==> src/rtl/logic_pipe_pkg.sv <==
// Shared definitions for logic_pipe: operation encodings and the bitwise
// operation function used by the datapath.
package logic_pipe_pkg;

  localparam logic [1:0] OP_AND  = 2'b00;
  localparam logic [1:0] OP_OR   = 2'b01;
  localparam logic [1:0] OP_XOR  = 2'b10;
  localparam logic [1:0] OP_NAND = 2'b11;

  // Callers zero-extend narrower operands and truncate the result back.
  localparam int OP_MAX_WIDTH = 64;

  function automatic logic [OP_MAX_WIDTH-1:0] logic_op(
    input logic [OP_MAX_WIDTH-1:0] a,
    input logic [OP_MAX_WIDTH-1:0] b,
    input logic [1:0]              op
  );
    logic [OP_MAX_WIDTH-1:0] r;
    case (op)
      OP_AND:  r = a & b;
      OP_OR:   r = a | b;
      OP_XOR:  r = a ^ b;
      default: r = ~(a & b);
    endcase
    return r;
  endfunction

endpackage

==> src/rtl/logic_pipe_stage.sv <==
// One valid/data pipeline register. Data only updates when a valid item is
// loaded, so a stalled output stays stable.
module logic_pipe_stage #(
  parameter int W = 9
) (
  input  logic         clk,
  input  logic         rst,
  input  logic         load,
  input  logic         v_in,
  input  logic [W-1:0] d_in,
  output logic         v_out,
  output logic [W-1:0] d_out
);

  logic         v_q, v_d;
  logic [W-1:0] d_q, d_d;

  always_comb begin
    v_d = v_q;
    d_d = d_q;
    if (load) begin
      v_d = v_in;
      if (v_in) d_d = d_in;
    end
  end

  always_ff @(posedge clk) begin
    if (rst) begin
      v_q <= 1'b0;
      d_q <= '0;
    end else begin
      v_q <= v_d;
      d_q <= d_d;
    end
  end

  assign v_out = v_q;
  assign d_out = d_q;

endmodule

==> src/rtl/logic_pipe.sv <==
// Selectable bitwise operation on two operands followed by a STAGES-deep
// valid/ready pipeline whose empty stages fill even while the output stalls.
module logic_pipe
  import logic_pipe_pkg::*;
#(
  parameter int WIDTH  = 8,
  parameter int STAGES = 2
) (
  input  logic             clk,
  input  logic             rst,
  input  logic [WIDTH-1:0] a,
  input  logic [WIDTH-1:0] b,
  input  logic [1:0]       op,
  input  logic             in_valid,
  output logic             in_ready,
  output logic [WIDTH-1:0] q,
  output logic             q_zero,
  output logic             out_valid,
  input  logic             out_ready
);

  logic [WIDTH-1:0]  r_d;
  logic              zero_d;
  logic [STAGES-1:0] load;
  logic              v_q [STAGES];
  logic [WIDTH:0]    d_q [STAGES];

  always_comb begin
    r_d    = WIDTH'(logic_op(OP_MAX_WIDTH'(a), OP_MAX_WIDTH'(b), op));
    zero_d = ~|r_d;
  end

  // Walk from the output back: a stage may load if it is empty or its
  // occupant advances, and it advances if the stage after it may load.
  always_comb begin : ready_chain
    logic free;
    free = out_ready;
    load = '0;
    for (int i = STAGES - 1; i >= 0; i--) begin
      load[i] = ~v_q[i] | (v_q[i] & free);
      free    = load[i];
    end
  end

  assign in_ready = load[0];

  for (genvar gi = 0; gi < STAGES; gi++) begin : g_stage
    logic           v_in;
    logic [WIDTH:0] d_in;

    if (gi == 0) begin : g_first
      assign v_in = in_valid;
      assign d_in = {zero_d, r_d};
    end else begin : g_next
      assign v_in = v_q[gi-1];
      assign d_in = d_q[gi-1];
    end

    logic_pipe_stage #(.W(WIDTH + 1)) u_stage (
      .clk   (clk),
      .rst   (rst),
      .load  (load[gi]),
      .v_in  (v_in),
      .d_in  (d_in),
      .v_out (v_q[gi]),
      .d_out (d_q[gi])
    );
  end

  assign q         = d_q[STAGES-1][WIDTH-1:0];
  assign q_zero    = d_q[STAGES-1][WIDTH];
  assign out_valid = v_q[STAGES-1];

endmodule
==> config.mk <==
export PLATFORM = ihp-sg13g2
export DESIGN_NAME = logic_pipe
export DESIGN_NICKNAME = d
export VERILOG_FILES = /design/src/rtl/logic_pipe_pkg.sv /design/src/rtl/logic_pipe_stage.sv /design/src/rtl/logic_pipe.sv
export SDC_FILE = /design/constraint.sdc
export NUM_CORES = 1
export LEC_CHECK = 0
export BUFFER_PORTS_ARGS = -buffer_cell sg13g2_buf_4
export CAP_MARGIN = 25
export CELL_PAD_IN_SITES_DETAIL_PLACEMENT = 0
export CELL_PAD_IN_SITES_GLOBAL_PLACEMENT = 1
export CORE_MARGIN = 18
export CORE_UTILIZATION = 41
export DETAILED_ROUTE_END_ITERATION = 12
export PLACE_DENSITY = 0.9
export SYNTH_ARGS = -nofsm -noshare
export SYNTH_HDL_FRONTEND = slang
export SYNTH_SLANG_ARGS = --single-unit
export TNS_END_PERCENT = 20
==> constraint.sdc <==
create_clock -name clk -period 1.15 [get_ports clk]
set_input_delay 0.0575 -clock clk [delete_from_list [all_inputs] [get_ports clk]]
set_output_delay 0.0575 -clock clk [all_outputs]
set_load 0.1 [all_outputs]
==> flow_summary_export.csv, run 1 <==
group,metric,value,unit
yosys,synth_top_area_cell,"dfrbpq_1",
drt,vias,1338,
die,die_y,112.3,um
placement,gp_congestion,0.4699,
placement,io_buffers,32,
clock_network,clockBufferDepth,2,
worst_hold_path,hold_path_end,"g_stage[0].u_stage.d_out[8]",
worst_setup_path,crit_type,"register to register",
placement,postPlaceCellArea,2997,um2
drt,dr.first_iter.drc_count,73,
yosys,syn-cell-area,2388,um2
worst_setup_path,crit_chain,"nand2b_2 > or2_2 > nand2_2 > buf_1 > nor2_1 > a21oi_1 > nor2_1",
clock_network,cts-root-buf,"buf_4",
global_route,grt_max_degree,9,
sta,setup_ws,0.1937,ns
drt,drc,0,
finish,fin_util,56.76,%
yosys,synth-seq-cells,20,
sta,fanout_violations,0,
finish,layout.nets,261,
sta,worst_slew_pin_slew,0.1564,ns
outcome,outcome,"completed",
power_and_ir_drop,p_int,1.266,mW
sta,finalCriticalPeriod,0.9563,ns
global_route,grt_pass1_wl,8.323,mm
worst_setup_path,cp.arrival,1.02,ns
die,core,5447,um2
placement,dp_hpwl,4.010,mm
clock_network,postCtsSetupBuffers,0,
clock_network,cts_tree,"built",
global_route,first_global_vias,1385,
drt,viasPerCell,5.575,
clock_network,hold_buffers,0,
worst_setup_path,crit_fanout,8,
die,fp.dieW,112.3,um
clock_network,ctsResizeCount,0,
global_route,antenna_found_initial,0,
worst_setup_path,crit_buf_inv,1,
die,n_tap_cell,0,
die,num_rows,19,
drt,metal3_length,1.815,mm
yosys,synth_warnings,1,
die,start_util,43.84,%
drt,metal4_wirelength,131,um
worst_hold_path,min_path_type,"input pin to register",
drt,drt_wl_total,4.856,mm
die,die_area,12610,um2
power_and_ir_drop,seqPwrFrac,62.4,%
drt,firstDrtPassIters,4,
power_and_ir_drop,power_density,512.1,nW/um2
yosys,synth.distinct_cells,28,
worst_hold_path,hold_path.startpoint,"rst",
yosys,synth_top_area_share,41.04,%
drt,wl_per_cell,20.23,um
yosys,avgSynthCellArea,13.41,um2
power_and_ir_drop,sw_frac_of_total,20.01,%
power_and_ir_drop,power_frac_clock,21.8,%
worst_setup_path,crit_family,"simple AND/OR/NAND/NOR gates",
finish,synthToLayoutAreaGrowth,29.48,%
sta,period_share,83.16,%
drt,wl_metal2,2.908,mm
sta,finClkSkew,0.002939,ns
sta,setup_viol,0,
sta,fmax,1046,MHz
yosys,ys_seq_area_share,41.04,%
worst_setup_path,slowest_delay,0.19,ns
die,io_pins,33,
finish,n_fill_cell,337,
drt,ant_nets,0,
clock_network,numCtsBuffers,5,
worst_setup_path,r2r_cells,7,
worst_setup_path,reg2reg_to,"g_stage[0].u_stage.d_out[1]",
global_route,grt_use_total,5.706,%
clock_network,clkSlewWorstSetupHoldPaths,0.04,ns
global_route,overflow,0,
finish,layout.cells.non_filler,240,
worst_setup_path,worst_setup_path_start_kind,"register",
clock_network,cts_sinks,20,
worst_setup_path,r2r_slack,0.19,ns
job,maxCapViolCount,0,
worst_setup_path,rr_startpoint,"g_stage[1].u_stage.v_out",
yosys,synthCells,178,
finish,drive_gt1_share,17.50,%
clock_network,htreeDepth,2,
sta,slew_headroom,93.76,%
power_and_ir_drop,p_leak,156.7,nW
sta,hold_violations,0,
power_and_ir_drop,pwr-share-comb,15.9,%
power_and_ir_drop,ir_worst_vdd,5.066,mV
yosys,netlist_top_cells_area,"dfrbpq_1 (41%), a21oi_1 (13%), nand2_1 (7.6%)",
clock_network,clock_latency,0.18,ns
worst_setup_path,cp.required,1.21,ns
worst_hold_path,whs_path_depth,2,
power_and_ir_drop,switching_power,0.3168,mW
finish,diodes,0,
placement,pre_cts_slack,0.1508,ns
worst_setup_path,critPathSlowestCell,"dfrbpq_2",
worst_setup_path,crit_path_frequent_cell,"nor2_1",
finish,fin_area,3092,um2
worst_setup_path,end_kind,"register",
yosys,ys.flop_type,"dfrbpq_1",
sta,rsz0062_at_grt,"false",
power_and_ir_drop,p_total,1.583,mW
placement,dp_cells,232,
sta,slew_violations,0,
## routing by layer
metal | vias to the layer above | GRT usage (%) | share of wire, %
Metal1 | 740 | - | -
Metal2 | 567 | 16.06 | 60
Metal3 | 31 | 7.794 | 37
Metal4 | 0 | 0.03833 | 2.7
Metal5 | - | 0 | 0
## layout make-up
class | instances | area (um2) | area share (%)
Inverter | 5 | 27.22 | 0.8803
Timing Repair Buffer | 44 | 551.6 | 17.84
Clock buffer | 8 | 94.35 | 3.052
Sequential cell | 20 | 981.6 | 31.75
Multi-Input combinational cell | 143 | 1292 | 41.78
Tie cell | 20 | 145.2 | 4.695
## cells in the final DEF (no fill, tap or decap), types with 7 or more instances in the layout
cell	instances
nor2_1	25
buf_4	37
nand2_1	25
a21oi_1	35
buf_1	15
dfrbpq_1	19
and2_1	7
nor3_1	11
o21ai_1	10
tiehi	20
## worst max-delay path by stage
stage                              from                          end  slack, ns  cells after the start
2_1_floorplan  g_stage[1].u_stage.v_out  g_stage[0].u_stage.d_out[8]      -0.09                      6
3_3_place_gp                      op[0]  g_stage[0].u_stage.d_out[8]       0.17                      7
3_5_place_dp                      op[0]  g_stage[0].u_stage.d_out[8]       0.15                      7
4_1_cts        g_stage[1].u_stage.v_out  g_stage[0].u_stage.d_out[1]       0.19                      7
5_1_grt        g_stage[1].u_stage.v_out  g_stage[0].u_stage.d_out[1]       0.11                      7
6_report       g_stage[1].u_stage.v_out  g_stage[0].u_stage.d_out[1]       0.19                      7
## registers in the layout, indices dropped and copies added, names as in the netlist
signal                 count
g_stage.u_stage.d_out     18
g_stage.u_stage.v_out      2
## cells in the mapped netlist (2+ instances only)
cell	count
dfrbpq_1	20
buf_2	5
nand2_1	25
a221oi_1	4
and3_1	2
buf_1	3
inv_1	5
or3_1	3
o21ai_1	10
nor2_1	25
a21oi_1	35
or2_1	4
a22oi_1	3
and2_1	7
nor4_1	4
nor3_1	11
## worst register-to-register path: stages (launching register included)
cell      delay [ns]
dfrbpq_2        0.19
nand2b_2        0.07
or2_2           0.17
nand2_2         0.07
buf_1           0.16
nor2_1          0.07
a21oi_1         0.07
nor2_1          0.04
## through the flow
step                      setup TNS [ns]  hold WS [ns]
final                                  0       0.02160
after CTS                              0       0.02344
after detailed placement               0        0.2201
after global routing                   0       0.01845
after floorplan                  -0.4616        0.1608
after global placement                 0        0.2136
## power groups by stage
stage | sequential [mW] | clock [mW] | combinational [mW]
3_3_place_gp | 0.999 | 0 | 0.242
4_1_cts | 0.988 | 0.356 | 0.250
5_1_grt | 0.989 | 0.389 | 0.280
6_report | 0.987 | 0.345 | 0.251
3_5_place_dp | 0.999 | 0 | 0.249
2_1_floorplan | 1.03 | 0 | 0.120
## cell families after synthesis
kind of cell           after synthesis  synth area share, %
multiplexers                         1               0.7599
AO/OA/AOI/OAI                       54                22.03
flip-flops                          20                41.04
buffers and inverters               14                4.559
other                                1               0.3040
AND/OR/NAND/NOR                     88                31.31
No activity file was read; power rests on OpenSTA's default activity.
==> run 2, diff against run 1 <==
--- a/config.mk
+++ b/config.mk
@@ -10,9 +10,9 @@
 export CELL_PAD_IN_SITES_DETAIL_PLACEMENT = 0
 export CELL_PAD_IN_SITES_GLOBAL_PLACEMENT = 1
 export CORE_MARGIN = 18
-export CORE_UTILIZATION = 41
+export CORE_UTILIZATION = 37
 export DETAILED_ROUTE_END_ITERATION = 12
-export PLACE_DENSITY = 0.9
+export PLACE_DENSITY = 0.86
 export SYNTH_ARGS = -nofsm -noshare
 export SYNTH_HDL_FRONTEND = slang
 export SYNTH_SLANG_ARGS = --single-unit
==> constraint.sdc (replaced) <==
create_clock -name clk -period 0.8 [get_ports clk]
set_input_delay 0.04 -clock clk [delete_from_list [all_inputs] [get_ports clk]]
set_output_delay 0.04 -clock clk [all_outputs]
set_load 0.1 [all_outputs]
==> flow_summary_export.csv, run 2 (synthesis results as in run 1) <==
group,metric,value,unit
clock_network,htreeDepth,2,
sta,finClkSkew,0.004814,ns
power_and_ir_drop,p_total,2.402,mW
outcome,violations,"negative setup slack",
power_and_ir_drop,power_density,632.0,nW/um2
worst_hold_path,min_path_type,"input pin to register",
sta,finalCriticalPeriod,0.8889,ns
sta,setup_viol,17,
sta,hold_slack,0.01770,ns
sta,slew_headroom,94.17,%
global_route,grt_pass1_wl,8.690,mm
clock_network,clockBufferDepth,2,
clock_network,cts_sinks,20,
finish,n_fill_cell,356,
finish,final_common_cell,"buf_1",
job,maxCapViolCount,0,
global_route,grt_use_total,5.593,%
power_and_ir_drop,ir_worst_vdd,3.523,mV
drt,drc,0,
worst_setup_path,crit_fanout,5,
sta,worst_slew_pin_slew,0.1462,ns
worst_setup_path,cp.required,0.87,ns
sta,fmax,1125,MHz
finish,largest_reg_flops,18,
die,die_y,116.3,um
finish,layout.nets,321,
finish,seqCellArea,981.6,um2
sta,slew_violations,0,
sta,hold_violations,0,
sta,fanout_violations,0,
drt,viasPerCell,4.947,
sta,period_share,111.1,%
die,start_util,37.75,%
worst_setup_path,end_kind,"register",
placement,io_buffers,32,
worst_setup_path,reg2reg_to,"g_stage[0].u_stage.d_out[8]",
finish,synthToLayoutAreaGrowth,59.19,%
worst_setup_path,cp.arrival,0.96,ns
drt,dr.first_iter.drc_count,70,
power_and_ir_drop,p_leak,181.7,nW
worst_setup_path,r2r_cells,6,
worst_hold_path,hold_path_end,"g_stage[0].u_stage.v_out",
global_route,overflow,0,
sta,rsz0062_at_grt,"true",
finish,diodes,0,
global_route,grt_max_degree,9,
clock_network,cts-root-buf,"buf_4",
finish,layout.cells.non_filler,300,
sta,setup-tns-final,-0.5535,ns
drt,firstDrtPassIters,6,
placement,dp_cells,284,
clock_network,clock_latency,0.19,ns
clock_network,numCtsBuffers,5,
global_route,antenna_found_initial,0,
global_route,first_global_vias,1571,
die,n_tap_cell,0,
drt,ant_nets,0,
die,die_area,13530,um2
drt,drt_wl_total,4.950,mm
finish,drive_gt1_share,23.00,%
worst_setup_path,worst_setup_path_start_kind,"register",
finish,multiInputGateArea,1339,um2
placement,gp_congestion,0.4914,
worst_hold_path,whs_path_depth,3,
clock_network,cts_tree,"built",
worst_setup_path,rr_startpoint,"g_stage[1].u_stage.v_out",
sta,setup_ws,-0.08891,ns
die,fp.dieW,116.3,um
worst_hold_path,hold_path.startpoint,"in_valid",
worst_setup_path,r2r_slack,-0.09,ns
finish,fin_util,60.10,%
finish,mostFrequentLayoutCells,"buf_1 (55), buf_4 (37), a21oi_1 (30)",
die,core,6325,um2
drt,wl_per_cell,16.50,um
drt,vias,1484,
worst_setup_path,crit_type,"register to register",
die,io_pins,33,
outcome,outcome,"finished with violations",
clock_network,clkSlewWorstSetupHoldPaths,0.04,ns
placement,dp_hpwl,4.018,mm
die,num_rows,21,
-- run 2: cell count changes in the layout (fill, tap and decap cells not counted), sizes merged --
cell / change
buf: +55
dlygate4sd3: +5
-- run 2: worst max-delay path, cell delays in order, from the launching register on --
cell	delay, ns
dfrbpq_2	0.19
nand2b_2	0.04
or2_2	0.09
nand2_2	0.08
or3_1	0.14
or4_1	0.17
a21oi_2	0.06
-- run 2: final cells by class --
class | instances | area share (%)
inverter | 5 | 0.7637
tie | 20 | 3.819
timing repair buffer | 104 | 31.89
sequential | 20 | 25.82
clock buffer | 8 | 2.482
multi-input combinational | 143 | 35.23
-- run 2: worst max path at each step --
stage / cells past startpoint / slack, ns / endpoint / startpoint
2_1_floorplan: 6 / -0.44 / g_stage[0].u_stage.d_out[8] / g_stage[1].u_stage.v_out
3_3_place_gp: 7 / -0.13 / g_stage[0].u_stage.d_out[8] / op[1]
3_5_place_dp: 7 / -0.18 / g_stage[0].u_stage.d_out[8] / op[1]
4_1_cts: 6 / -0.1 / g_stage[0].u_stage.d_out[8] / g_stage[1].u_stage.v_out
5_1_grt: 6 / -0.15 / g_stage[0].u_stage.d_out[8] / g_stage[1].u_stage.v_out
6_report: 6 / -0.09 / g_stage[0].u_stage.d_out[8] / g_stage[1].u_stage.v_out
-- run 2: what timing repair did --
item / in CTS / in global routing
setup buffers: 2 / 1
setup endpoints to repair: 10 / 19
hold buffers: 4 / 1
resized for setup: 14 / 3
cloned: 0 / 0
pin swaps: 3 / 0
hold endpoints to repair: 1 / 1
-- run 2: power by group --
part | switching [mW] | internal, mW | total (mW)
sequential | 0.0161 | 1.41 | 1.42
clock | 0.221 | 0.272 | 0.493
combinational | 0.243 | 0.245 | 0.488
-- run 2: metal layers --
layer	routed length [um]	vias up	global-route usage, %
Metal1	-	869	-
Metal2	2741	602	14.71
Metal3	2134	13	8.479
Metal4	73	0	0
Metal5	0	-	0
-- run 2: metrics by stage --
step           setup WS (ns)  area (um2)
2_1_floorplan        -0.4444        2527
3_3_place_gp         -0.1293        3505
3_5_place_dp         -0.1754        3505
4_1_cts             -0.09912        3747
5_1_grt              -0.1500        3801
6_report            -0.08891        3801
==> run 3, diff against run 2 <==
--- a/config.mk
+++ b/config.mk
@@ -5,15 +5,16 @@
 export SDC_FILE = /design/constraint.sdc
 export NUM_CORES = 1
 export LEC_CHECK = 0
+export ABC_AREA = 1
 export BUFFER_PORTS_ARGS = -buffer_cell sg13g2_buf_4
 export CAP_MARGIN = 25
 export CELL_PAD_IN_SITES_DETAIL_PLACEMENT = 0
 export CELL_PAD_IN_SITES_GLOBAL_PLACEMENT = 1
 export CORE_MARGIN = 18
-export CORE_UTILIZATION = 37
+export CORE_UTILIZATION = 36
 export DETAILED_ROUTE_END_ITERATION = 12
 export PLACE_DENSITY = 0.86
 export SYNTH_ARGS = -nofsm -noshare
 export SYNTH_HDL_FRONTEND = slang
 export SYNTH_SLANG_ARGS = --single-unit
-export TNS_END_PERCENT = 20
+export TNS_END_PERCENT = 5
==> flow_summary_export.csv, run 3 <==
group,metric,value,unit
clock_network,clkSlewWorstSetupHoldPaths,0.04,ns
worst_hold_path,min_path_type,"input pin to register",
worst_setup_path,rr_startpoint,"g_stage[0].u_stage.v_out",
die,n_tap_cell,0,
power_and_ir_drop,power_density,779.4,nW/um2
outcome,outcome,"finished with violations",
sta,worst_slew_pin_slew,0.1572,ns
worst_setup_path,end_kind,"primary output",
drt,drt_wl_total,3.751,mm
global_route,grt_use_total,4.442,%
power_and_ir_drop,p_leak,185.8,nW
clock_network,clock_latency,0.19,ns
finish,layout.nets,266,
yosys,netlist_top_cells_area,"dfrbpq_1 (45%), nand2_1 (10%), a21oi_1 (8.7%)",
yosys,synth.distinct_cells,20,
yosys,synth-seq-cells,20,
die,die_area,13040,um2
worst_setup_path,r2r_cells,6,
sta,setup_viol,0,
yosys,synth_top_area_share,44.52,%
finish,multiInputGateArea,983.4,um2
sta,period_share,98.69,%
finish,layout.cells.non_filler,245,
clock_network,cts_sinks,20,
global_route,grt_max_degree,9,
worst_setup_path,crit_start,"g_stage[1].u_stage.v_out",
outcome,violations,"negative hold slack",
global_route,first_global_vias,1186,
job,maxCapViolCount,0,
yosys,synth_top_area_cell,"dfrbpq_1",
drt,vias,1156,
power_and_ir_drop,ir_worst_vdd,4.992,mV
drt,wl_per_cell,15.31,um
placement,io_buffers,32,
finish,mostFrequentLayoutCells,"buf_4 (39), nand2_1 (31), inv_1 (21), a21oi_1 (21)",
global_route,overflow,0,
sta,hold_violations,3,
yosys,synth_warnings,1,
finish,drive_gt1_share,22.86,%
sta,rsz0062_at_grt,"true",
die,start_util,37.44,%
sta,hold_slack,-0.01270,ns
finish,diodes,0,
yosys,ys_seq_area_share,44.52,%
clock_network,clockBufferDepth,2,
clock_network,htreeDepth,2,
finish,n_fill_cell,389,
yosys,yosys-top-cells-count,"nand2_1 (31), inv_1 (22), a21oi_1 (21), dfrbpq_1 (20), o21ai_1 (20)",
finish,seqCellArea,981.6,um2
worst_setup_path,cp.arrival,0.75,ns
worst_setup_path,r2r_slack,0.01,ns
sta,finClkSkew,0.002862,ns
worst_setup_path,crit_fanout,2,
clock_network,numCtsBuffers,5,
die,fp.dieW,114.2,um
die,num_rows,20,
global_route,antenna_found_initial,0,
worst_setup_path,worst_setup_path_start_kind,"register",
clock_network,cts-root-buf,"buf_4",
yosys,yosysMostFrequentCell,"nand2_1",
worst_setup_path,crit_end,"in_ready",
sta,slew_violations,0,
worst_setup_path,crit_type,"register to primary output",
worst_setup_path,cp.required,0.76,ns
yosys,syn-cell-area,2201,um2
yosys,avgSynthCellArea,13.18,um2
sta,setup-tns-final,0,ns
drt,ant_nets,0,
die,core,5879,um2
sta,fmax,1267,MHz
sta,finalCriticalPeriod,0.7895,ns
die,die_y,114.2,um
yosys,synthCells,167,
finish,synthToLayoutAreaGrowth,40.40,%
die,io_pins,33,
drt,firstDrtPassIters,3,
finish,largest_reg_flops,18,
drt,viasPerCell,4.718,
yosys,ys.flop_type,"dfrbpq_1",
worst_setup_path,reg2reg_to,"g_stage[0].u_stage.d_out[2]",
clock_network,cts_tree,"built",
drt,metal4_wirelength,1,um
drt,metal3_length,1.727,mm
drt,wl_metal2,2.022,mm
placement,dp_hpwl,3.056,mm
sta,slew_headroom,93.73,%
finish,final_common_cell,"buf_4",
placement,dp_cells,235,
drt,dr.first_iter.drc_count,37,
sta,fanout_violations,0,
global_route,grt_pass1_wl,6.400,mm
drt,drc,0,
placement,gp_congestion,0.4903,
## run 3: cell count changes in the layout (fill, tap and decap cells not counted), sizes merged, moves of 8 or more
cell / change
buf: -42
inv: +19
a21oi: -15
nor3: -10
o21ai: +10
nand3: +8
## run 3: worst min path at each step
stage                     depth (start not counted)  slack [ns]  from                     endpoint
after floorplan                                   1        0.09   rst     g_stage[1].u_stage.v_out
after global placement                            2        0.19   rst  g_stage[0].u_stage.d_out[8]
after detailed placement                          2        0.19   rst     g_stage[1].u_stage.v_out
after CTS                                         2       -0.01   rst     g_stage[0].u_stage.v_out
after global routing                              2       -0.02   rst     g_stage[0].u_stage.v_out
final                                             2       -0.01   rst     g_stage[0].u_stage.v_out
## run 3: layer usage
layer	up-vias	GRT usage, %	part of all wire (%)
Metal3	2	7.307	46
Metal1	680	-	-
Metal4	0	0	0.027
Metal2	474	10.86	54
Metal5	-	0	0
## run 3: through the flow
step	power (mW)	setup slack, ns	cell area (um2)	utilization, %
after global placement	1.916	-0.02092	2956	50.28
final	2.408	0.01046	3090	52.56
after CTS	2.419	-0.009546	3075	52.31
after global routing	2.515	-0.07679	3090	52.56
after detailed placement	1.920	-0.04825	2956	50.28
after floorplan	1.749	-0.1442	2342	-
## run 3: worst max-delay path: stages (launching register included)
cell	delay [ns]
dfrbpq_2	0.19
nand2b_2	0.05
nor2_2	0.07
buf_1	0.10
inv_2	0.04
buf_8	0.10
## run 3: final cells by class
| cell class | instances | area share, % |
|---|---|---|
| inverter | 24 | 4.521 |
| tie | 20 | 4.698 |
| sequential | 20 | 31.77 |
| timing repair buffer | 57 | 24.13 |
| clock buffer | 8 | 3.053 |
| multi-input combinational | 116 | 31.83 |
## run 3: kinds of logic after synthesis
kind of cell | share of synthesized area (%)
AND/OR/NAND/NOR | 27.78
AO/OA/AOI/OAI | 16.90
buffers and inverters | 10.47
flip-flops | 44.52
other | 0.3298
## run 3: power breakdown
| group | switching [mW] | internal (mW) | total, mW |
|---|---|---|---|
| logic | 0.270 | 0.190 | 0.460 |
| clock network | 0.224 | 0.272 | 0.496 |
| registers | 0.0224 | 1.43 | 1.45 |
## run 3: repair_timing
action,4_1_cts,5_1_grt
resized for setup,4,0
pin swaps,0,3
hold endpoints to repair,3,3
endpoints found under the setup margin,6,14
setup buffers,0,2
